This run uses the IHP SG13G2 PDK with a modified .lib file. The gates' delay, capacitance and power values were changed, so the results differ from those of the original IHP SG13G2. The other PDK files (.lef, .gds, wire RC) are unchanged.

<file path="src/rtl/stuck_bist_pkg.sv">
// Shared definitions for the stuck-at BIST engine.
//   state_e                 : engine FSM states (IDLE, RUN, FAIL)
//   npat()                  : number of patterns in one sweep for a given width
//   PAT_ZEROS / PAT_ONES    : indices of the two solid patterns
//   PAT_WALK1_BASE          : first walking-1 index
//   walk0_base()            : first walking-0 index for a given width
package stuck_bist_pkg;

  typedef enum logic [1:0] {
    ST_IDLE = 2'd0,
    ST_RUN  = 2'd1,
    ST_FAIL = 2'd2
  } state_e;

  localparam int PAT_ZEROS      = 0;
  localparam int PAT_ONES       = 1;
  localparam int PAT_WALK1_BASE = 2;

  // all-zeros, all-ones, one walking-1 per bit, one walking-0 per bit
  function automatic int npat(input int width);
    return 2 + 2 * width;
  endfunction

  function automatic int walk0_base(input int width);
    return PAT_WALK1_BASE + width;
  endfunction

endpackage

</file>
<file path="src/rtl/stuck_at_bist_if.sv">
// Bus between the BIST engine and its surroundings (CUT + status consumer).
// Parameter WIDTH : CUT bus width.
// Signals:
//   start     : request a test run (sampled on rising clk edge)
//   test_out  : pattern driven to the CUT
//   test_in   : CUT read-back, synchronous to clk
//   busy      : run in progress
//   done      : one-cycle end-of-run pulse (pass or fail)
//   fault     : sticky stuck-at flag
//   fault_bit : lowest failing bit index
//   fault_val : stuck polarity (value read back on the failing bit)
// Handshake: start is a level sampled each rising edge; it is accepted only
// while busy=0, there is no ready/ack and no queuing of a start seen while busy.
// Modports: slave = the engine, master = the environment.
interface stuck_at_bist_if #(
  parameter int WIDTH = 8
) ();
  localparam int BW = $clog2(WIDTH);

  logic             start;
  logic [WIDTH-1:0] test_out;
  logic [WIDTH-1:0] test_in;
  logic             busy;
  logic             done;
  logic             fault;
  logic [BW-1:0]    fault_bit;
  logic             fault_val;

  modport slave (
    input  start, test_in,
    output test_out, busy, done, fault, fault_bit, fault_val
  );

  modport master (
    output start, test_in,
    input  test_out, busy, done, fault, fault_bit, fault_val
  );
endinterface

</file>
<file path="src/rtl/stuck_bist_patgen.sv">
// Combinational pattern generator: maps a sweep index to the CUT pattern.
//   idx_i : pattern index, 0 .. npat(WIDTH)-1
//   pat_o : pattern (zeros, ones, walking-1, walking-0); out-of-range -> 0
import stuck_bist_pkg::*;

module stuck_bist_patgen #(
  parameter int WIDTH = 8,
  parameter int IW    = $clog2(npat(WIDTH))
) (
  input  logic [IW-1:0]    idx_i,
  output logic [WIDTH-1:0] pat_o
);
  localparam int NP = npat(WIDTH);
  localparam int W0 = walk0_base(WIDTH);

  logic [IW-1:0] off;

  always_comb begin
    off   = '0;
    pat_o = '0;
    if (idx_i == IW'(PAT_ONES)) begin
      pat_o = '1;
    end else if (idx_i >= IW'(PAT_WALK1_BASE) && idx_i < IW'(W0)) begin
      off   = idx_i - IW'(PAT_WALK1_BASE);
      pat_o = WIDTH'(1) << off;
    end else if (idx_i >= IW'(W0) && idx_i < IW'(NP)) begin
      off   = idx_i - IW'(W0);
      pat_o = ~(WIDTH'(1) << off);
    end
  end
endmodule

</file>
<file path="src/rtl/stuck_at_bist.sv">
// Stuck-at BIST engine. Sweeps a fixed pattern set over the CUT bus, holds
// each pattern SETTLE+1 cycles, compares the read-back on the last cycle and
// latches the lowest mismatching bit and its polarity on the first failure.
// Parameters: WIDTH (bus width, >=2), SETTLE (extra hold cycles, >=1).
// Ports:
//   clk, rst     : clock, asynchronous active-high reset
//   bus          : stuck_at_bist_if.slave (start/test_out/test_in/status)
//   dbg_state_o  : current FSM state
// Build option: STUCK_BIST_CONT_EN -- when defined, a passing sweep restarts
// immediately at pattern 0 (continuous monitoring) instead of going idle.
import stuck_bist_pkg::*;

module stuck_at_bist #(
  parameter int WIDTH  = 8,
  parameter int SETTLE = 2
) (
  input  logic                  clk,
  input  logic                  rst,
  stuck_at_bist_if.slave        bus,
  output state_e                dbg_state_o
);
  localparam int NPAT = npat(WIDTH);
  localparam int PW   = $clog2(NPAT);
  localparam int BW   = $clog2(WIDTH);
  localparam int CW   = $clog2(SETTLE + 1);

  state_e           state_q;
  logic [PW-1:0]    p_q;
  logic [CW-1:0]    cnt_q;
  logic [WIDTH-1:0] test_out_q;
  logic             busy_q;
  logic             done_q;
  logic             fault_q;
  logic [BW-1:0]    fault_bit_q;
  logic             fault_val_q;

  logic [PW-1:0]    pat_idx_d;
  logic [WIDTH-1:0] pat_nxt;
  logic [WIDTH-1:0] mism;
  logic [BW-1:0]    low_idx;
  logic             at_cmp;
  logic             last_pat;

  assign mism     = bus.test_in ^ test_out_q;
  assign at_cmp   = (cnt_q == CW'(SETTLE));
  assign last_pat = (p_q == PW'(NPAT - 1));

  // Index of the pattern to load on this edge. Every load except an
  // in-sweep advance starts the sweep, hence the default of 0.
  always_comb begin
    pat_idx_d = '0;
    if (state_q == ST_RUN && at_cmp && !last_pat) begin
      pat_idx_d = p_q + PW'(1);
    end
  end

  stuck_bist_patgen #(
    .WIDTH (WIDTH),
    .IW    (PW)
  ) u_patgen (
    .idx_i (pat_idx_d),
    .pat_o (pat_nxt)
  );

  // Lowest-set-bit priority encoder: scanning high to low lets the lowest
  // mismatching index win.
  always_comb begin
    low_idx = '0;
    for (int i = WIDTH - 1; i >= 0; i--) begin
      if (mism[i]) low_idx = BW'(i);
    end
  end

  always_ff @(posedge clk or posedge rst) begin
    if (rst) begin
      state_q     <= ST_IDLE;
      p_q         <= '0;
      cnt_q       <= '0;
      test_out_q  <= '0;
      busy_q      <= 1'b0;
      done_q      <= 1'b0;
      fault_q     <= 1'b0;
      fault_bit_q <= '0;
      fault_val_q <= 1'b0;
    end else begin
      done_q <= 1'b0;
      case (state_q)
        ST_IDLE: begin
          if (bus.start) begin
            state_q    <= ST_RUN;
            p_q        <= '0;
            cnt_q      <= '0;
            busy_q     <= 1'b1;
            test_out_q <= pat_nxt;
          end
        end
        ST_RUN: begin
          if (!at_cmp) begin
            cnt_q <= cnt_q + CW'(1);
          end else if (|mism) begin
            state_q     <= ST_FAIL;
            busy_q      <= 1'b0;
            done_q      <= 1'b1;
            test_out_q  <= '0;
            fault_q     <= 1'b1;
            fault_bit_q <= low_idx;
            fault_val_q <= bus.test_in[low_idx];
          end else if (last_pat) begin
            done_q <= 1'b1;
`ifdef STUCK_BIST_CONT_EN
            // Wrap straight into the next sweep; busy stays high.
            p_q        <= '0;
            cnt_q      <= '0;
            test_out_q <= pat_nxt;
`else
            state_q    <= ST_IDLE;
            busy_q     <= 1'b0;
            test_out_q <= '0;
`endif
          end else begin
            p_q        <= p_q + PW'(1);
            cnt_q      <= '0;
            test_out_q <= pat_nxt;
          end
        end
        ST_FAIL: begin
          if (bus.start) begin
            state_q     <= ST_RUN;
            p_q         <= '0;
            cnt_q       <= '0;
            busy_q      <= 1'b1;
            test_out_q  <= pat_nxt;
            fault_q     <= 1'b0;
            fault_bit_q <= '0;
            fault_val_q <= 1'b0;
          end
        end
        default: begin
          state_q    <= ST_IDLE;
          busy_q     <= 1'b0;
          test_out_q <= '0;
        end
      endcase
    end
  end

  assign bus.test_out  = test_out_q;
  assign bus.busy      = busy_q;
  assign bus.done      = done_q;
  assign bus.fault     = fault_q;
  assign bus.fault_bit = fault_bit_q;
  assign bus.fault_val = fault_val_q;
  assign dbg_state_o   = state_q;
endmodule

</file>
<file path="src/flat_wrapper.sv">
// flat-port wrapper written by rule: the top's interface ports become plain ports
module stuck_at_bist_flat 
#(
  parameter int WIDTH  = 8,
  parameter int SETTLE = 2
)
  (clk, rst, dbg_state_o, bus_start, bus_test_in, bus_test_out, bus_busy, bus_done, bus_fault, bus_fault_bit, bus_fault_val);
  stuck_at_bist_if #(.WIDTH(WIDTH)) bus_i ();
  input  logic clk;
  input  logic rst;
  output state_e dbg_state_o;
  input wire logic [$bits(bus_i.start)-1:0] bus_start;
  input wire logic [$bits(bus_i.test_in)-1:0] bus_test_in;
  output wire logic [$bits(bus_i.test_out)-1:0] bus_test_out;
  output wire logic [$bits(bus_i.busy)-1:0] bus_busy;
  output wire logic [$bits(bus_i.done)-1:0] bus_done;
  output wire logic [$bits(bus_i.fault)-1:0] bus_fault;
  output wire logic [$bits(bus_i.fault_bit)-1:0] bus_fault_bit;
  output wire logic [$bits(bus_i.fault_val)-1:0] bus_fault_val;
  assign bus_i.start = bus_start;
  assign bus_i.test_in = bus_test_in;
  assign bus_test_out = bus_i.test_out;
  assign bus_busy = bus_i.busy;
  assign bus_done = bus_i.done;
  assign bus_fault = bus_i.fault;
  assign bus_fault_bit = bus_i.fault_bit;
  assign bus_fault_val = bus_i.fault_val;
  stuck_at_bist #(.WIDTH(WIDTH), .SETTLE(SETTLE)) u_core (.clk(clk), .rst(rst), .bus(bus_i), .dbg_state_o(dbg_state_o));
endmodule
</file>
<file path="config.mk">
export PLATFORM = ihp-sg13g2
export DESIGN_NAME = stuck_at_bist_flat
export DESIGN_NICKNAME = d
export VERILOG_FILES = /design/src/rtl/stuck_bist_pkg.sv /design/src/rtl/stuck_at_bist_if.sv /design/src/rtl/stuck_bist_patgen.sv /design/src/rtl/stuck_at_bist.sv /design/src/flat_wrapper.sv
export SDC_FILE = /design/constraint.sdc
export NUM_CORES = 1
export LEC_CHECK = 0
export BUFFER_PORTS_ARGS = -buffer_cell sg13g2_buf_1
export CAP_MARGIN = 10
export CORE_MARGIN = 20
export CORE_UTILIZATION = 50
export CTS_CLUSTER_SIZE = 7
export DETAILED_ROUTE_END_ITERATION = 12
export LIB_FILES = /design/modified/sg13g2_stdcell_typ_1p20V_25C.lib
export PLACE_DENSITY = 0.72
export RECOVER_POWER = 100
export SLEW_MARGIN = 20
export SYNTH_ARGS = -nofsm -noshare
export SYNTH_HDL_FRONTEND = slang
export SYNTH_HIERARCHICAL = 1
export SYNTH_SLANG_ARGS = --single-unit
</file>
<file path="constraint.sdc">
create_clock -name clk -period 2.15 [get_ports clk]
set_input_delay 0.43 -clock clk [delete_from_list [all_inputs] [get_ports clk]]
set_output_delay 0.43 -clock clk [all_outputs]
set_load 0.005 [all_outputs]
</file>
<file path="ihp-sg13g2_excerpts/config.mk">
# From ihp-sg13g2/config.mk (excerpt)
# A value set with ?= is a default, which the design's own settings replace.
export DONT_USE_CELLS += \
sg13g2_lgcp_1 \
sg13g2_sighold \
sg13g2_slgcp_1 \
sg13g2_dfrbp_2
export IO_PLACER_V ?= Metal2
export IO_PLACER_H ?= Metal3
export CORE_MARGIN ?= 17.5
export PLACE_DENSITY ?= 0.65
export MIN_ROUTING_LAYER    ?= Metal2
export MAX_ROUTING_LAYER    ?= Metal5
</file>
<file path="ihp-sg13g2_excerpts/tech.lef">
# From ihp-sg13g2/lef/sg13g2_tech.lef (excerpt)
LAYER Metal2
  TYPE ROUTING ;
  DIRECTION VERTICAL ;
  PITCH 0.48 ;
  WIDTH 0.20 ;
END Metal2
LAYER Metal3
  TYPE ROUTING ;
  DIRECTION HORIZONTAL ;
  PITCH 0.42 ;
  WIDTH 0.20 ;
END Metal3
LAYER Metal4
  TYPE ROUTING ;
  DIRECTION VERTICAL ;
  PITCH 0.48 ;
  WIDTH 0.20 ;
END Metal4
LAYER Metal5
  TYPE ROUTING ;
  DIRECTION HORIZONTAL ;
  PITCH 0.42 ;
  WIDTH 0.20 ;
END Metal5
# From ihp-sg13g2/lef/sg13g2_stdcell.lef (excerpt)
SITE CoreSite
  CLASS CORE ;
  SIZE 0.48 BY 3.78 ;
END CoreSite
</file>
<file path="ihp-sg13g2_excerpts/setRC.tcl">
# From ihp-sg13g2/setRC.tcl (excerpt)
# kohm/um and pF/um, for estimates until the routed wires are extracted.
set_layer_rc -layer Metal2 -resistance 2.53519E-03 -capacitance 1.69121E-04
set_layer_rc -layer Metal3 -resistance 1.54329E-03 -capacitance 1.82832E-04
set_layer_rc -layer Metal4 -resistance 6.31424E-04 -capacitance 1.66454E-04
set_layer_rc -layer Metal5 -resistance 6.84051E-04 -capacitance 8.57431E-05
set_wire_rc -signal -resistance 2.07259E-03 -capacitance 1.73072E-04
set_wire_rc -clock -resistance 2.48603E-03 -capacitance 1.44812E-04
</file>
<file path="ihp-sg13g2_excerpts/modified/cells.lib">
/* modified .lib (not the original values) */
/* Excerpt of the modified library that the flow read. Cells: for some kinds of gate, the type with
   the most total area after synthesis of the first run. Some cells of the worst setup path after
   layout of the first run are included. Delay tables are given for some arcs of that path, cut to
   the rows and columns near its slews and loads. Further tables are examples, with their first few
   index points only. Everything else is left out. */
/* /design/modified/sg13g2_stdcell_typ_1p20V_25C.lib (modified) */
library (sg13g2_stdcell_typ_1p20V_25C) {
  delay_model : table_lookup;
  capacitive_load_unit (1,pf);
  leakage_power_unit : "1pW";
  time_unit : "1ns";
  voltage_unit : "1V";
  input_threshold_pct_fall : 50;
  input_threshold_pct_rise : 50;
  nom_voltage : 1.2;
  output_threshold_pct_fall : 50;
  output_threshold_pct_rise : 50;
  slew_lower_threshold_pct_fall : 20;
  slew_lower_threshold_pct_rise : 20;
  slew_upper_threshold_pct_fall : 80;
  slew_upper_threshold_pct_rise : 80;
  power_lut_template (POWER_7x7ds1) {
    variable_1 : input_transition_time;
    variable_2 : total_output_net_capacitance;
  }
  lu_table_template (TIMING_DELAY_7x7ds1) {
    variable_1 : input_net_transition;
    variable_2 : total_output_net_capacitance;
  }
  power_lut_template (passive_POWER_7x1ds1) {
    variable_1 : input_transition_time;
  }
  cell (sg13g2_a22oi_1) {
    area : 10.8486;
    cell_leakage_power : 156.917;
    pin (Y) {
      direction : "output";
      function : "!((A1*A2)+(B1*B2))";
      max_capacitance : 0.3;
      timing () {
        related_pin : "A1";
        timing_sense : negative_unate;
        timing_type : combinational;
        cell_rise (TIMING_DELAY_7x7ds1) {
          index_1 ("0.0186, 0.0966, 0.174");
          index_2 ("0.001, 0.0234");
          values ( \
            "0.0730017, 0.250493", \
            "0.110738, 0.295456", \
            "0.133178, 0.332882" \
          );
        }
      }
      internal_power () {
        related_pin : "B2";
        rise_power (POWER_7x7ds1) {
          index_1 ("0.0186, 0.0966, 0.174");
          index_2 ("0.001, 0.0234");
          values ( \
            "0.00273246, 0.00299048", \
            "0.00245284, 0.00275172", \
            "0.00250818, 0.00273122" \
          );
        }
      }
    }
    pin (A1) {
      direction : "input";
      capacitance : 0.00229667;
    }
    pin (A2) {
      direction : "input";
      capacitance : 0.00229081;
    }
    pin (B1) {
      direction : "input";
      capacitance : 0.00224802;
    }
    pin (B2) {
      direction : "input";
      capacitance : 0.00223139;
    }
  }
  cell (sg13g2_and3_1) {
    area : 12.7008;
    cell_leakage_power : 217.06;
    pin (X) {
      direction : "output";
      function : "(A*B*C)";
      max_capacitance : 0.3;
      timing () {
        related_pin : "A";
        timing_sense : positive_unate;
        timing_type : combinational;
        cell_rise (TIMING_DELAY_7x7ds1) {
          index_1 ("0.0186, 0.0966, 0.174");
          index_2 ("0.001, 0.0234, 0.039");
          values ( \
            "0.112376, 0.206885, 0.261839", \
            "0.152125, 0.247273, 0.302586", \
            "0.181061, 0.278128, 0.333469" \
          );
        }
      }
    }
    pin (A) {
      direction : "input";
      capacitance : 0.00190179;
    }
    pin (B) {
      direction : "input";
      capacitance : 0.00188581;
    }
    pin (C) {
      direction : "input";
      capacitance : 0.00189186;
    }
  }
  cell (sg13g2_buf_1) {
    area : 7.2576;
    pin (X) {
      direction : "output";
      function : "A";
      max_capacitance : 0.3;
      timing () {
        related_pin : "A";
        timing_sense : positive_unate;
        timing_type : combinational;
        cell_rise (TIMING_DELAY_7x7ds1) {
          index_1 ("0.0186, 0.0966");
          index_2 ("0.0234, 0.039, 0.0648");
          values ( \
            "0.193729, 0.266937, 0.387776", \
            "0.250703, 0.32403, 0.444679" \
          );
        }
      }
    }
    pin (A) {
      direction : "input";
      capacitance : 0.00208232;
    }
  }
  cell (sg13g2_buf_8) {
    area : 23.5872;
    cell_leakage_power : 498.737;
    pin (X) {
      direction : "output";
      function : "A";
      max_capacitance : 2.4;
    }
    pin (A) {
      direction : "input";
      capacitance : 0.00788052;
    }
  }
  cell (sg13g2_dfrbpq_1) {
    area : 48.9888;
    cell_leakage_power : 735.143;
    pin (Q) {
      direction : "output";
      function : "IQ";
      max_capacitance : 0.3;
      timing () {
        related_pin : "CLK";
        timing_sense : non_unate;
        timing_type : rising_edge;
        cell_rise (TIMING_DELAY_7x7ds1) {
          index_1 ("0.0186, 0.0966, 0.174");
          index_2 ("0.001, 0.0234");
          values ( \
            "0.178196, 0.252574", \
            "0.221027, 0.29606", \
            "0.250289, 0.325185" \
          );
        }
      }
    }
    pin (CLK) {
      direction : "input";
      capacitance : 0.00288047;
      internal_power () {
        rise_power (passive_POWER_7x1ds1) {
          index_1 ("0.0186, 0.0966");
          values ( \
            "0.0162388, 0.0156709" \
          );
        }
      }
    }
    pin (D) {
      direction : "input";
      capacitance : 0.0014764;
    }
    pin (RESET_B) {
      direction : "input";
      capacitance : 0.00529013;
    }
    ff (IQ,IQN) {
      clear : "RESET_B'";
      clocked_on : "CLK";
      next_state : "D";
    }
  }
  cell (sg13g2_inv_1) {
    area : 5.4432;
    cell_leakage_power : 55.4428;
    pin (Y) {
      direction : "output";
      function : "!(A)";
      max_capacitance : 0.3;
      timing () {
        related_pin : "A";
        timing_sense : negative_unate;
        timing_type : combinational;
        cell_rise (TIMING_DELAY_7x7ds1) {
          index_1 ("0.0186, 0.0966, 0.174");
          index_2 ("0.001, 0.0234");
          values ( \
            "0.0201534, 0.083199", \
            "0.0390367, 0.124831", \
            "0.0484701, 0.157809" \
          );
        }
      }
    }
    pin (A) {
      direction : "input";
      capacitance : 0.00215059;
    }
  }
  cell (sg13g2_mux2_1) {
    area : 18.144;
    cell_leakage_power : 201.998;
    pin (X) {
      direction : "output";
      function : "(!S*A0)+(S*A1)";
      max_capacitance : 0.3;
      timing () {
        related_pin : "A0";
        timing_sense : positive_unate;
        timing_type : combinational;
        cell_rise (TIMING_DELAY_7x7ds1) {
          index_1 ("0.0186, 0.0966, 0.174");
          index_2 ("0.001, 0.0234, 0.039");
          values ( \
            "0.0956479, 0.181146, 0.234887", \
            "0.138643, 0.224544, 0.278402", \
            "0.167901, 0.254883, 0.308914" \
          );
        }
      }
    }
    pin (A0) {
      direction : "input";
      capacitance : 0.00228005;
    }
    pin (A1) {
      direction : "input";
      capacitance : 0.00236538;
    }
    pin (S) {
      direction : "input";
      capacitance : 0.00414125;
    }
  }
  cell (sg13g2_nand2_1) {
    area : 7.2576;
    cell_leakage_power : 116.181;
    pin (Y) {
      direction : "output";
      function : "!(A*B)";
      max_capacitance : 0.3;
    }
    pin (A) {
      direction : "input";
      capacitance : 0.00294365;
    }
    pin (B) {
      direction : "input";
      capacitance : 0.00303768;
    }
  }
  cell (sg13g2_nand4_1) {
    area : 10.8864;
    pin (Y) {
      direction : "output";
      function : "!(A*B*C*D)";
      max_capacitance : 0.3;
      timing () {
        related_pin : "A";
        timing_sense : negative_unate;
        timing_type : combinational;
        cell_fall (TIMING_DELAY_7x7ds1) {
          index_1 ("0.0966, 0.174, 0.3294");
          index_2 ("0.001, 0.0234, 0.039");
          values ( \
            "0.0866152, 0.280281, 0.408164", \
            "0.105771, 0.314855, 0.443542", \
            "0.133188, 0.377337, 0.512427" \
          );
        }
      }
    }
    pin (A) {
      direction : "input";
      capacitance : 0.00292845;
    }
    pin (B) {
      direction : "input";
      capacitance : 0.00307055;
    }
    pin (C) {
      direction : "input";
      capacitance : 0.00308965;
    }
    pin (D) {
      direction : "input";
      capacitance : 0.00305933;
    }
  }
  cell (sg13g2_nor2_1) {
    area : 7.2576;
    cell_leakage_power : 111.947;
    pin (Y) {
      direction : "output";
      function : "!(A+B)";
      max_capacitance : 0.3;
      timing () {
        related_pin : "B";
        timing_sense : negative_unate;
        timing_type : combinational;
        cell_rise (TIMING_DELAY_7x7ds1) {
          index_1 ("0.0966, 0.174");
          index_2 ("0.001, 0.0234");
          values ( \
            "0.0781465, 0.272272", \
            "0.0947034, 0.316842" \
          );
        }
      }
    }
    pin (A) {
      direction : "input";
      capacitance : 0.00273661;
    }
    pin (B) {
      direction : "input";
      capacitance : 0.00262715;
    }
  }
  cell (sg13g2_nor2b_1) {
    area : 9.072;
    pin (Y) {
      direction : "output";
      function : "!(A+!B_N)";
      max_capacitance : 0.3;
      timing () {
        related_pin : "B_N";
        timing_sense : positive_unate;
        timing_type : combinational;
        cell_rise (TIMING_DELAY_7x7ds1) {
          index_1 ("0.0186, 0.0966, 0.174");
          index_2 ("0.001, 0.0234, 0.039");
          values ( \
            "0.0963334, 0.272287, 0.392612", \
            "0.141275, 0.31756, 0.438255", \
            "0.170165, 0.346693, 0.467344" \
          );
        }
      }
    }
    pin (A) {
      direction : "input";
      capacitance : 0.00263113;
    }
    pin (B_N) {
      direction : "input";
      capacitance : 0.00203934;
    }
  }
  cell (sg13g2_nor2b_2) {
    area : 12.7008;
    pin (Y) {
      direction : "output";
      function : "!(A+!B_N)";
      max_capacitance : 0.6;
      timing () {
        related_pin : "B_N";
        timing_sense : positive_unate;
        timing_type : combinational;
        cell_rise (TIMING_DELAY_7x7ds1) {
          index_1 ("0.0966, 0.174");
          index_2 ("0.001, 0.0468");
          values ( \
            "0.156223, 0.33785", \
            "0.190052, 0.372742" \
          );
        }
      }
    }
    pin (A) {
      direction : "input";
      capacitance : 0.00510449;
    }
    pin (B_N) {
      direction : "input";
      capacitance : 0.00241242;
    }
  }
  cell (sg13g2_o21ai_1) {
    area : 9.072;
    cell_leakage_power : 96.2464;
    pin (Y) {
      direction : "output";
      function : "!((A1+A2)*B1)";
      max_capacitance : 0.3;
      timing () {
        related_pin : "A2";
        timing_sense : negative_unate;
        timing_type : combinational;
        cell_fall (TIMING_DELAY_7x7ds1) {
          index_1 ("0.0966, 0.174, 0.3294");
          index_2 ("0.001, 0.0234");
          values ( \
            "0.0725761, 0.19574", \
            "0.0873147, 0.229276", \
            "0.10475, 0.283282" \
          );
        }
      }
      internal_power () {
        related_pin : "B1";
        rise_power (POWER_7x7ds1) {
          index_1 ("0.0186, 0.0966");
          index_2 ("0.001, 0.0234");
          values ( \
            "0.00138091, 0.00179967", \
            "0.00125586, 0.00160722" \
          );
        }
      }
    }
    pin (A1) {
      direction : "input";
      capacitance : 0.00269724;
    }
    pin (A2) {
      direction : "input";
      capacitance : 0.00267248;
    }
    pin (B1) {
      direction : "input";
      capacitance : 0.0025677;
    }
  }
  cell (sg13g2_or2_1) {
    area : 9.072;
    cell_leakage_power : 111.448;
    pin (X) {
      direction : "output";
      function : "(A+B)";
      max_capacitance : 0.3;
      timing () {
        related_pin : "A";
        timing_sense : positive_unate;
        timing_type : combinational;
        cell_rise (TIMING_DELAY_7x7ds1) {
          index_1 ("0.0186, 0.0966");
          index_2 ("0.001, 0.0234, 0.039");
          values ( \
            "0.0586214, 0.127235, 0.172405", \
            "0.0972716, 0.166429, 0.211655" \
          );
        }
      }
    }
    pin (A) {
      direction : "input";
      capacitance : 0.00234531;
    }
    pin (B) {
      direction : "input";
      capacitance : 0.00218226;
    }
  }
  cell (sg13g2_xor2_1) {
    area : 14.5152;
    cell_leakage_power : 279.074;
    pin (X) {
      direction : "output";
      function : "(A^B)";
      max_capacitance : 0.3;
      timing () {
        related_pin : "A";
        timing_sense : non_unate;
        timing_type : combinational;
        cell_rise (TIMING_DELAY_7x7ds1) {
          index_1 ("0.0186, 0.0966");
          index_2 ("0.001, 0.0234, 0.039");
          values ( \
            "0.0910256, 0.295534, 0.435601", \
            "0.135376, 0.346839, 0.487362" \
          );
        }
      }
    }
    pin (A) {
      direction : "input";
      capacitance : 0.00574527;
    }
    pin (B) {
      direction : "input";
      capacitance : 0.00513561;
    }
  }
}
</file>
(results with the modified .lib)
The excerpt's cells in the synthesized netlist of the first run
Instances and area
  dfrbpq_1: number 23, total area 1126.7 µm²
  o21ai_1: number 28, total area 254.0 µm²
  a22oi_1: number 14, total area 151.9 µm²
  nor2_1: number 20, total area 145.2 µm²
  xor2_1: number 8, total area 116.1 µm²
  inv_1: number 19, total area 103.4 µm²
  nand2_1: number 14, total area 101.6 µm²
  nor2b_1: number 9, total area 81.6 µm²
  nand4_1: number 7, total area 76.2 µm²
  buf_8: number 3, total area 70.8 µm²
  mux2_1: number 2, total area 36.3 µm²
  and3_1: number 2, total area 25.4 µm²
  nor2b_2: number 2, total area 25.4 µm²
  or2_1: number 2, total area 18.1 µm²
  buf_1: number 2, total area 14.5 µm²
  other types (15): number 53, total area 598.8 µm²
  total: number 208, total area 2946.1 µm²

Slew, load and delay along the final worst setup path of the first run
Loads are pin plus wire capacitance. Wire resistance can move a delay away from a plain table lookup.
Launch
  path kind: register to register
  clock arrival at the launching flip-flop: 0.3351 ns
Arc by arc
  dfrbpq_1: timing arc CLK to Q, edges rise to rise, wire delay to the input 0.0000 ns, slew at the input 0.0711 ns, fanout 5, load 0.0211 pF, arc delay 0.2739 ns
  nor2b_1: timing arc B_N to Y, edges rise to rise, wire delay to the input 0.0003 ns, slew at the input 0.1058 ns, fanout 3, load 0.0133 pF, arc delay 0.2413 ns
  nor2b_2: timing arc B_N to Y, edges rise to rise, wire delay to the input 0.0002 ns, slew at the input 0.1729 ns, fanout 2, load 0.0086 pF, arc delay 0.2198 ns
  buf_1: timing arc A to X, edges rise to rise, wire delay to the input 0.0001 ns, slew at the input 0.0932 ns, fanout 6, load 0.0289 pF, arc delay 0.2736 ns
  nand4_1: timing arc A to Y, edges rise to fall, wire delay to the input 0.0002 ns, slew at the input 0.2078 ns, fanout 4, load 0.0154 pF, arc delay 0.2505 ns
  buf_1: timing arc A to X, edges fall to fall, wire delay to the input 0.0002 ns, slew at the input 0.2257 ns, fanout 6, load 0.0199 pF, arc delay 0.2761 ns
  nor2_1: timing arc B to Y, edges fall to rise, wire delay to the input 0.0002 ns, slew at the input 0.1232 ns, fanout 2, load 0.0062 pF, arc delay 0.1314 ns
  o21ai_1: timing arc A2 to Y, edges rise to fall, wire delay to the input 0.0000 ns, slew at the input 0.1164 ns, fanout 1, load 0.0032 pF, arc delay 0.0888 ns
  o21ai_1: timing arc B1 to Y, edges fall to rise, wire delay to the input 0.0000 ns, slew at the input 0.0499 ns, fanout 1, load 0.0024 pF, arc delay 0.0476 ns
End of the path
  arrival time: 2.1394 ns
  data required time: 2.3409 ns
  setup slack: 0.2014 ns

(results with the modified .lib)
==> results.json, run 1 <==
{
  "synth_compound_area_share_pct": 21.4,
  "mostFrequentLayoutCells": "50 x buf_1, 28 x o21ai_1, 23 x dfrbpq_1",
  "placed_cell_area_sq_um": 3200,
  "final_nets": 271,
  "initial_core_util_pct": 53.8,
  "cp_max_fo": 6,
  "setup_tns_ns": 0,
  "grt_usage_pct": 5.45,
  "synth-simple-area-share_pct": 26.3,
  "antennaDiodeCount": 0,
  "drive_gt1_share_pct": 8.11,
  "p_clk_share_pct": 9.9,
  "top_usage_layer": "Metal2",
  "status": "finished clean",
  "worst_pin_slew_ns": 0.377,
  "cts.sinks": 23,
  "cts_inserted_buffers": 5,
  "required_ns": 2.34,
  "slew_headroom_pct": 85.0,
  "synthXorXnorAreaFrac_pct": 5.42,
  "dr.first_iter.drc_count": 84,
  "min_period_over_period_pct": 90.6,
  "crit_type": "reg -> reg",
  "max_freq_ghz": 0.513,
  "hold_viol_final": 0,
  "p_leak_nw": 162,
  "final_area_sq_um": 3330,
  "worstPathCellList": "nor2b_1, nor2b_2, buf_1, nand4_1, buf_1, nor2_1, o21ai_1, o21ai_1",
  "pwr-share-comb_pct": 27.4,
  "tritoncts": "built",
  "seq_power_share_pct": 62.7,
  "clock-skew-final_ns": 0.00572,
  "grt_start_max_net_pins": 9,
  "finalCriticalPeriod_ns": 1.95,
  "syn_nets": 219,
  "drv_slew": 0,
  "dr.pass1.iters": 4,
  "hp-class": "reg -> reg",
  "syn_area_sq_um": 2950,
  "grt_antenna_before_repair": 0,
  "syn-instance-count": 208,
  "synthMuxAreaShare_pct": 1.23,
  "swShare_pct": 22.3,
  "io_pins": 28,
  "grtUsagemetal3_pct": 8.41,
  "area_delta_synth_final_pct": 12.9,
  "cts.path.max_buffers": 2,
  "synth_cell_types": 30,
  "timing.hold.ws_ns": 0.349,
  "route.detailed.drc": 0,
  "io_buffers": 27,
  "finalSetupViolCount": 0,
  "synth_ff_type": "dfrbpq_1",
  "place.gp.congestion": 0.484,
  "die_area_sq_um": 13600,
  "fp.dieW_um": 117,
  "grt_pass1_wl_um": 8640,
  "wl_metal2_um": 2960,
  "fillers": 320,
  "max_cap_viol_count": 0,
  "nWellTaps": 0,
  "synth_comb_area_leader": "simple AND/OR/NAND/NOR gates",
  "slowest_stage": "buf_1",
  "ir_drop_v": 0.00254,
  "vias_per_cell": 6.21,
  "cp_data_arrival_time_ns": 2.14,
  "end_kind": "flip-flop",
  "power_density_nw_per_um2": 545,
  "power.switching_w": 0.000405,
  "dieHeight_um": 117,
  "cts_root_buffer": "buf_4",
  "postLayoutCoreUtil_pct": 60.7,
  "htreeDepth": 2,
  "ys_warn_count": 5,
  "grt.metal2_usage_pct": 14.1,
  "hpwl_um": 4430,
  "num_vias": 1608,
  "p_int_w": 0.00141,
  "ant_nets": 0,
  "final_common_cell": "buf_1",
  "grt_pass1_vias": 1506,
  "crit_path_start_kind": "flip-flop",
  "path_clk_slew_ns": 0.07,
  "grt_util_metal4_pct": 0,
  "grt-ovfl-total": 0,
  "ys_seq_area_share_pct": 38.2,
  "wirelength_um": 5390,
  "core_area_sq_um": 5480,
  "hold_buffers": 0,
  "wl_metal3_um": 2260,
  "syn_area_per_cell_sq_um": 14.2,
  "wl_per_cell_um": 20.8,
  "synth_seq_cells": 23,
  "clk_latency_ns": 0.34,
  "wl_metal4_um": 169,
  "rows": 19,
  "fanout_violations": 0,
  "critPathMaxStageDelay_ns": 0.28
}
## critical path, delay by kind of cell, from the launching register on
family	cells	cell delay, ns
and+or+nand+nor	4	0.84
buffers and inverters	2	0.55
DFF	1	0.27
AOI/OAI and AO/OA	2	0.14
## through the flow
stage	power, W	cells	worst slack (ns)
floorplan	0.00149	208	0.428
global placement	0.00165	252	0.133
detailed placement	0.00166	252	0.0771
CTS	0.00183	258	0.141
global route	0.00191	259	-0.0156
finish	0.00181	259	0.201
## synth_stat cells, types with 5 or more instances
cell	number	area (sq um)
o21ai_1	28	254
dfrbpq_1	23	1130
nor2_1	20	145
inv_1	19	103
a22oi_1	14	152
nand2_1	14	102
a21oi_1	12	109
nor2b_1	9	81.6
a21o_1	8	102
nand2b_1	8	72.6
xor2_1	8	116
nand4_1	7	76.2
nand3_1	5	45.4
nor3_1	5	45.4
## logic make-up (layout without fill, tap and decap cells)
family / Yosys count / in the layout
XOR/XNOR: 11 / 11
AND/OR/NAND/NOR: 83 / 83
buffers and inverters: 26 / 77
flip-flops: 23 / 23
AO/OA/AOI/OAI: 63 / 63
multiplexers: 2 / 2
## what timing repair did
action | in CTS | in global routing
gates resized for setup | 0 | 8
endpoints found under the setup margin | 0 | 12
setup buffers | 0 | 1
## sequential cells by signal, indices dropped and copies added, names as in the netlist
| register | cells |
|---|---|
| u_core/dbg_state_o | 2 |
| u_core/bus.test_out | 8 |
| u_core/bus.done | 1 |
| u_core/bus.fault | 1 |
| u_core/bus.fault_bit | 3 |
| u_core/cnt_q | 2 |
| u_core/p_q | 5 |
| u_core/bus.fault_val | 1 |
## routing by layer
metal   vias up  share of wire, %
Metal4        0               3.1
Metal2      721                55
Metal5        -                 0
Metal3       40                42
Metal1      847                 -
## area by class of cell
| type | count | area (sq um) | area share [%] |
|---|---|---|---|
| clock buffers | 6 | 87.1 | 2.62 |
| inverters | 19 | 103 | 3.11 |
| multi-input cells | 159 | 1610 | 48.5 |
| flip-flops and latches | 23 | 1130 | 33.9 |
| repair buffers | 52 | 396 | 11.9 |
## power by group through the flow
stage               clock network [W]  registers, W  logic, W
floorplan                           0       0.00115  0.000345
global placement                    0       0.00116  0.000490
detailed placement                  0       0.00116  0.000497
CTS                          0.000188       0.00114  0.000500
global route                 0.000203       0.00115  0.000557
finish                       0.000180       0.00114  0.000497
## worst paths after layout
| kind | start | to | slack, ns | depth (start not counted) |
|---|---|---|---|---|
| worst max-delay path | u_core/cnt_q[1]$_DFFE_PP0P_ | u_core/p_q[1]$_DFFE_PP0P_ | 0.20 | 8 |
| worst min-delay path | u_core/bus.fault$_DFFE_PP0P_ | u_core/bus.fault$_DFFE_PP0P_ | 0.35 | 2 |
| worst max register to register | u_core/cnt_q[1]$_DFFE_PP0P_ | u_core/p_q[1]$_DFFE_PP0P_ | 0.20 | 8 |
| worst min register to register | u_core/bus.fault$_DFFE_PP0P_ | u_core/bus.fault$_DFFE_PP0P_ | 0.35 | 2 |
| max in group asynchronous | rst | u_core/bus.fault_bit[1]$_DFFE_PP0P_ | 1.18 | 3 |
| min in group asynchronous | rst | u_core/cnt_q[0]$_DFFE_PP0P_ | 0.45 | 2 |
(Power assumes the default switching activity.)
==> run 2: changes to the inputs <==
--- a/config.mk
+++ b/config.mk
@@ -7,12 +7,14 @@
 export LEC_CHECK = 0
 export BUFFER_PORTS_ARGS = -buffer_cell sg13g2_buf_1
 export CAP_MARGIN = 10
+export CELL_PAD_IN_SITES_DETAIL_PLACEMENT = 1
+export CELL_PAD_IN_SITES_GLOBAL_PLACEMENT = 2
 export CORE_MARGIN = 20
-export CORE_UTILIZATION = 50
+export CORE_UTILIZATION = 36
 export CTS_CLUSTER_SIZE = 7
 export DETAILED_ROUTE_END_ITERATION = 12
 export LIB_FILES = /design/modified/sg13g2_stdcell_typ_1p20V_25C.lib
-export PLACE_DENSITY = 0.72
+export PLACE_DENSITY_LB_ADDON = 0.1
 export RECOVER_POWER = 100
 export SLEW_MARGIN = 20
 export SYNTH_ARGS = -nofsm -noshare
(results with the modified .lib)
==> results.json, run 2 (synthesis results as in run 1) <==
{
  "vias_per_cell": 6.19,
  "max_freq_ghz": 0.516,
  "end_kind": "flip-flop",
  "grt_start_max_net_pins": 9,
  "dieHeight_um": 130,
  "hold_buffers": 0,
  "cts.sinks": 23,
  "grt_antenna_before_repair": 0,
  "final_nets": 275,
  "dr.first_iter.drc_count": 97,
  "mostFrequentLayoutCells": "54 x buf_1, 28 x o21ai_1, 23 x dfrbpq_1",
  "hold_viol_final": 0,
  "multiInputGateArea_sq_um": 1620,
  "hold_depth": 2,
  "drv_slew": 0,
  "io_pins": 28,
  "cts_inserted_buffers": 5,
  "grt_pass1_wl_um": 10700,
  "cp_data_arrival_time_ns": 2.15,
  "power_density_nw_per_um2": 552,
  "crit_path_start_kind": "flip-flop",
  "tritoncts": "built",
  "required_ns": 2.37,
  "finalCriticalPeriod_ns": 1.94,
  "cts_root_buffer": "buf_4",
  "initial_core_util_pct": 37.6,
  "min_period_over_period_pct": 90.1,
  "crit_type": "reg -> reg",
  "fin_cells": 263,
  "ant_nets": 0,
  "slew_headroom_pct": 83.4,
  "place_inst": 255,
  "final_common_cell": "buf_1",
  "grt_pass1_vias": 1682,
  "ir_drop_v": 0.00248,
  "clock-skew-final_ns": 0.0119,
  "cts.path.max_buffers": 2,
  "antennaDiodeCount": 0,
  "fillers": 612,
  "grt_usage_pct": 5.44,
  "path_clk_slew_ns": 0.08,
  "fp.dieW_um": 130,
  "die_area_sq_um": 17000,
  "hp-class": "reg -> reg",
  "p_leak_nw": 289,
  "grt-ovfl-total": 0,
  "status": "finished clean",
  "cp_max_fo": 7,
  "io_buffers": 27,
  "route.detailed.drc": 0,
  "drive_gt1_share_pct": 8.37,
  "max_cap_viol_count": 0,
  "dr.pass1.iters": 4,
  "fanout_violations": 0,
  "rsz0062_at_grt": "false",
  "seq_area_sq_um": 1130,
  "finalSetupViolCount": 0,
  "worst_pin_slew_ns": 0.417,
  "rows": 23,
  "place.gp.congestion": 0.533,
  "setup_tns_ns": 0,
  "hpwl_um": 5600,
  "num_vias": 1629,
  "htreeDepth": 2,
  "clk_latency_ns": 0.35,
  "r2r_cells": 10,
  "wirelength_um": 6630,
  "nWellTaps": 0,
  "area_delta_synth_final_pct": 14.0,
  "timing.hold.ws_ns": 0.343,
  "postLayoutCoreUtil_pct": 42.8,
  "core_area_sq_um": 7850,
  "wl_per_cell_um": 25.2,
  "largest_reg_flops": 8
}
[run 2: cell count changes in the layout (fill, tap and decap cells not counted), sizes merged]
cell  delta
buf      +4
[run 2: metrics by stage]
stage | power (W) | cell area (sq um) | setup WS [ns]
floorplan | 0.00149 | 2950 | 0.428
finish | 0.00185 | 3360 | 0.212
global route | 0.00195 | 3360 | 0.00763
detailed placement | 0.00170 | 3240 | -0.0139
global placement | 0.00167 | 3240 | 0.0465
CTS | 0.00187 | 3330 | 0.0918
[run 2: timing repair]
item / in CTS / in global routing
setup buffers: 0 / 2
hold endpoints to repair: 0 / 0
endpoints found under the setup margin: 0 / 13
resized for setup: 0 / 9
[run 2: final timing paths]
path / start / end / slack [ns]
min in group asynchronous: rst / u_core/cnt_q[0]$_DFFE_PP0P_ / 0.44
worst min-delay path: u_core/bus.fault$_DFFE_PP0P_ / u_core/bus.fault$_DFFE_PP0P_ / 0.34
worst max-delay path: u_core/cnt_q[1]$_DFFE_PP0P_ / u_core/bus.test_out[4]$_DFFE_PP0P_ / 0.21
worst max register to register: u_core/cnt_q[1]$_DFFE_PP0P_ / u_core/bus.test_out[4]$_DFFE_PP0P_ / 0.21
max in group asynchronous: rst / u_core/bus.done$_DFF_PP0_ / 1.18
worst min register to register: u_core/bus.fault$_DFFE_PP0P_ / u_core/bus.fault$_DFFE_PP0P_ / 0.34
[run 2: layer usage]
metal	routed length (um)	vias to the layer above	part of all wire, %	track usage (%)
Metal4	152	0	2.3	0.220
Metal5	0	-	0	0
Metal1	-	852	-	-
Metal3	2670	20	40	7.89
Metal2	3810	757	57	14.5
[run 2: where the power goes]
part	total (W)	internal, W	switching [W]
clock	0.000185	0.0000916	0.0000935
sequential	0.00114	0.00108	0.0000590
combinational	0.000527	0.000239	0.000288
[run 2: area by class of cell]
cell class                 instances  area share (%)
multi-input combinational        159            48.2
sequential                        23            33.5
timing repair buffer              56            12.6
inverter                          19            3.08
clock buffer                       6            2.59
[run 2: critical path, cell delays in order (launching register included)]
cell      delay [ns]
dfrbpq_1        0.28
nor2b_1         0.23
nor2b_2         0.21
nand2_1         0.12
a21oi_2         0.16
buf_2           0.25
a21o_1          0.17
a21oi_1         0.09
o21ai_1         0.13
a22oi_1         0.12
inv_1           0.05
==> run 3: changes to the inputs <==
--- a/config.mk
+++ b/config.mk
@@ -10,7 +10,7 @@
 export CELL_PAD_IN_SITES_DETAIL_PLACEMENT = 1
 export CELL_PAD_IN_SITES_GLOBAL_PLACEMENT = 2
 export CORE_MARGIN = 20
-export CORE_UTILIZATION = 36
+export CORE_UTILIZATION = 39
 export CTS_CLUSTER_SIZE = 7
 export DETAILED_ROUTE_END_ITERATION = 12
 export LIB_FILES = /design/modified/sg13g2_stdcell_typ_1p20V_25C.lib
==> constraint.sdc (replaced) <==
create_clock -name clk -period 2.5 [get_ports clk]
set_input_delay 0.5 -clock clk [delete_from_list [all_inputs] [get_ports clk]]
set_output_delay 0.5 -clock clk [all_outputs]
set_load 0.005 [all_outputs]
(results with the modified .lib)
==> results.json, run 3 (synthesis results as in run 1) <==
{
  "p_int_w": 0.00120,
  "grt-ovfl-total": 0,
  "wl_metal4_um": 186,
  "wl_per_cell_um": 26.1,
  "route.detailed.drc": 0,
  "hp-class": "reg -> reg",
  "end_kind": "flip-flop",
  "drv_slew": 0,
  "r2r_setup_slack_ns": 0.31,
  "seq_power_share_pct": 62.4,
  "r2r_cells": 11,
  "clk_latency_ns": 0.35,
  "grt_pass1_wl_um": 10300,
  "required_ns": 2.70,
  "final_nets": 261,
  "clock-skew-final_ns": 0.0123,
  "hold_end": "u_core/bus.fault$_DFFE_PP0P_",
  "finalCriticalPeriod_ns": 2.19,
  "wl_metal3_um": 2610,
  "rows": 22,
  "cts_root_buffer": "buf_4",
  "path_clk_slew_ns": 0.08,
  "slew_headroom_pct": 82.4,
  "initial_core_util_pct": 41.0,
  "grt_antenna_before_repair": 0,
  "min_from": "u_core/bus.fault$_DFFE_PP0P_",
  "die_area_sq_um": 16100,
  "place.gp.congestion": 0.504,
  "cp_max_fo": 6,
  "status": "finished clean",
  "cts_resized": 0,
  "vias_per_cell": 6.60,
  "worst_pin_slew_ns": 0.443,
  "dieHeight_um": 127,
  "ant_nets": 0,
  "crit_path_start_kind": "flip-flop",
  "rsz0062_at_grt": "false",
  "swShare_pct": 23.7,
  "final_common_cell": "buf_1",
  "timing.hold.ws_ns": 0.362,
  "mostFrequentLayoutCells": "42 x buf_1, 28 x o21ai_1, 23 x dfrbpq_1",
  "power_density_nw_per_um2": 491,
  "post-cts-setup-buffers": 0,
  "max_cap_viol_count": 0,
  "p_leak_nw": 260,
  "min_period_over_period_pct": 87.7,
  "nWellTaps": 0,
  "wl_metal2_um": 3700,
  "grt_pass1_vias": 1606,
  "grt_start_max_net_pins": 9,
  "power.switching_w": 0.000374,
  "cp_data_arrival_time_ns": 2.39,
  "num_vias": 1643,
  "hold_buffers": 0,
  "top_layer": "Metal4",
  "pwr-share-comb_pct": 27.5,
  "cts.path.max_buffers": 2,
  "hold_viol_final": 0,
  "core_area_sq_um": 7190,
  "dr.pass1.iters": 4,
  "timing.rr.end": "u_core/bus.test_out[4]$_DFFE_PP0P_",
  "hold_depth": 2,
  "antennaDiodeCount": 0,
  "htreeDepth": 2,
  "finalPower_w": 0.00158,
  "crit_type": "reg -> reg",
  "cts_inserted_buffers": 5,
  "largest_reg_flops": 8,
  "dr.first_iter.drc_count": 86,
  "hpwl_um": 5520,
  "io_pins": 28,
  "fp.dieW_um": 127,
  "wirelength_um": 6490,
  "cts.sinks": 23,
  "grt_usage_pct": 5.61,
  "reg2reg_from": "u_core/p_q[0]$_DFFE_PP0P_",
  "drive_gt1_share_pct": 5.22,
  "tritoncts": "built",
  "max_freq_ghz": 0.456,
  "io_buffers": 27,
  "area_delta_synth_final_pct": 8.93,
  "fanout_violations": 0,
  "finalSetupViolCount": 0,
  "ir_drop_v": 0.00413,
  "setup_tns_ns": 0,
  "p_clk_share_pct": 10.1
}
## run 3: layout make-up
| class | instances | area [sq um] |
|---|---|---|
| fillers | 540 | 3980 |
| repair buffers | 42 | 305 |
| flip-flops and latches | 23 | 1130 |
| inverters | 19 | 103 |
| multi-input cells | 159 | 1590 |
| clock buffers | 6 | 87.1 |
## run 3: worst max path at each step
stage / start / endpoint / slack [ns] / cells past startpoint
final: u_core/p_q[0]$_DFFE_PP0P_ / u_core/bus.test_out[4]$_DFFE_PP0P_ / 0.31 / 11
after global routing: u_core/p_q[0]$_DFFE_PP0P_ / u_core/bus.test_out[4]$_DFFE_PP0P_ / 0.01 / 11
after CTS: u_core/p_q[0]$_DFFE_PP0P_ / u_core/bus.test_out[4]$_DFFE_PP0P_ / 0.31 / 11
after detailed placement: bus_test_in[5] / u_core/p_q[3]$_DFFE_PP0P_ / 0.22 / 7
after global placement: bus_test_in[5] / u_core/p_q[3]$_DFFE_PP0P_ / 0.32 / 7
after floorplan: bus_test_in[3] / u_core/p_q[2]$_DFFE_PP0P_ / 0.73 / 7
## run 3: worst max-delay path: stages, from the launching register on
cell and delay [ns]:
dfrbpq_1 0.28, nand2_1 0.17, nor2_1 0.25, xnor2_1 0.17
nor2_1 0.12, buf_1 0.24, nor2b_1 0.24, a21o_1 0.17
a21oi_1 0.10, o21ai_1 0.14, a22oi_1 0.14, inv_1 0.06
## run 3: power groups by stage
stage	logic [W]	clock network, W	registers (W)
floorplan	0.000296	0	0.000989
global placement	0.000425	0	0.000997
detailed placement	0.000443	0	0.00100
CTS	0.000445	0.000163	0.000984
global route	0.000487	0.000177	0.000991
finish	0.000434	0.000159	0.000983
## run 3: layer usage
metal   global-route usage (%)  up-vias
Metal5                       0        -
Metal4                   0.178        0
Metal3                    7.74       43
Metal2                    15.6      771
Metal1                       -      829
## run 3: through the flow
stage | std cells | utilization, % | setup slack, ns | cell area [sq um]
global route | 249 | 44.7 | 0.0129 | 3210
CTS | 249 | 44.9 | 0.314 | 3220
floorplan | 208 | - | 0.735 | 2950
detailed placement | 243 | 43.7 | 0.220 | 3140
finish | 249 | 44.7 | 0.309 | 3210
global placement | 243 | 43.7 | 0.319 | 3140
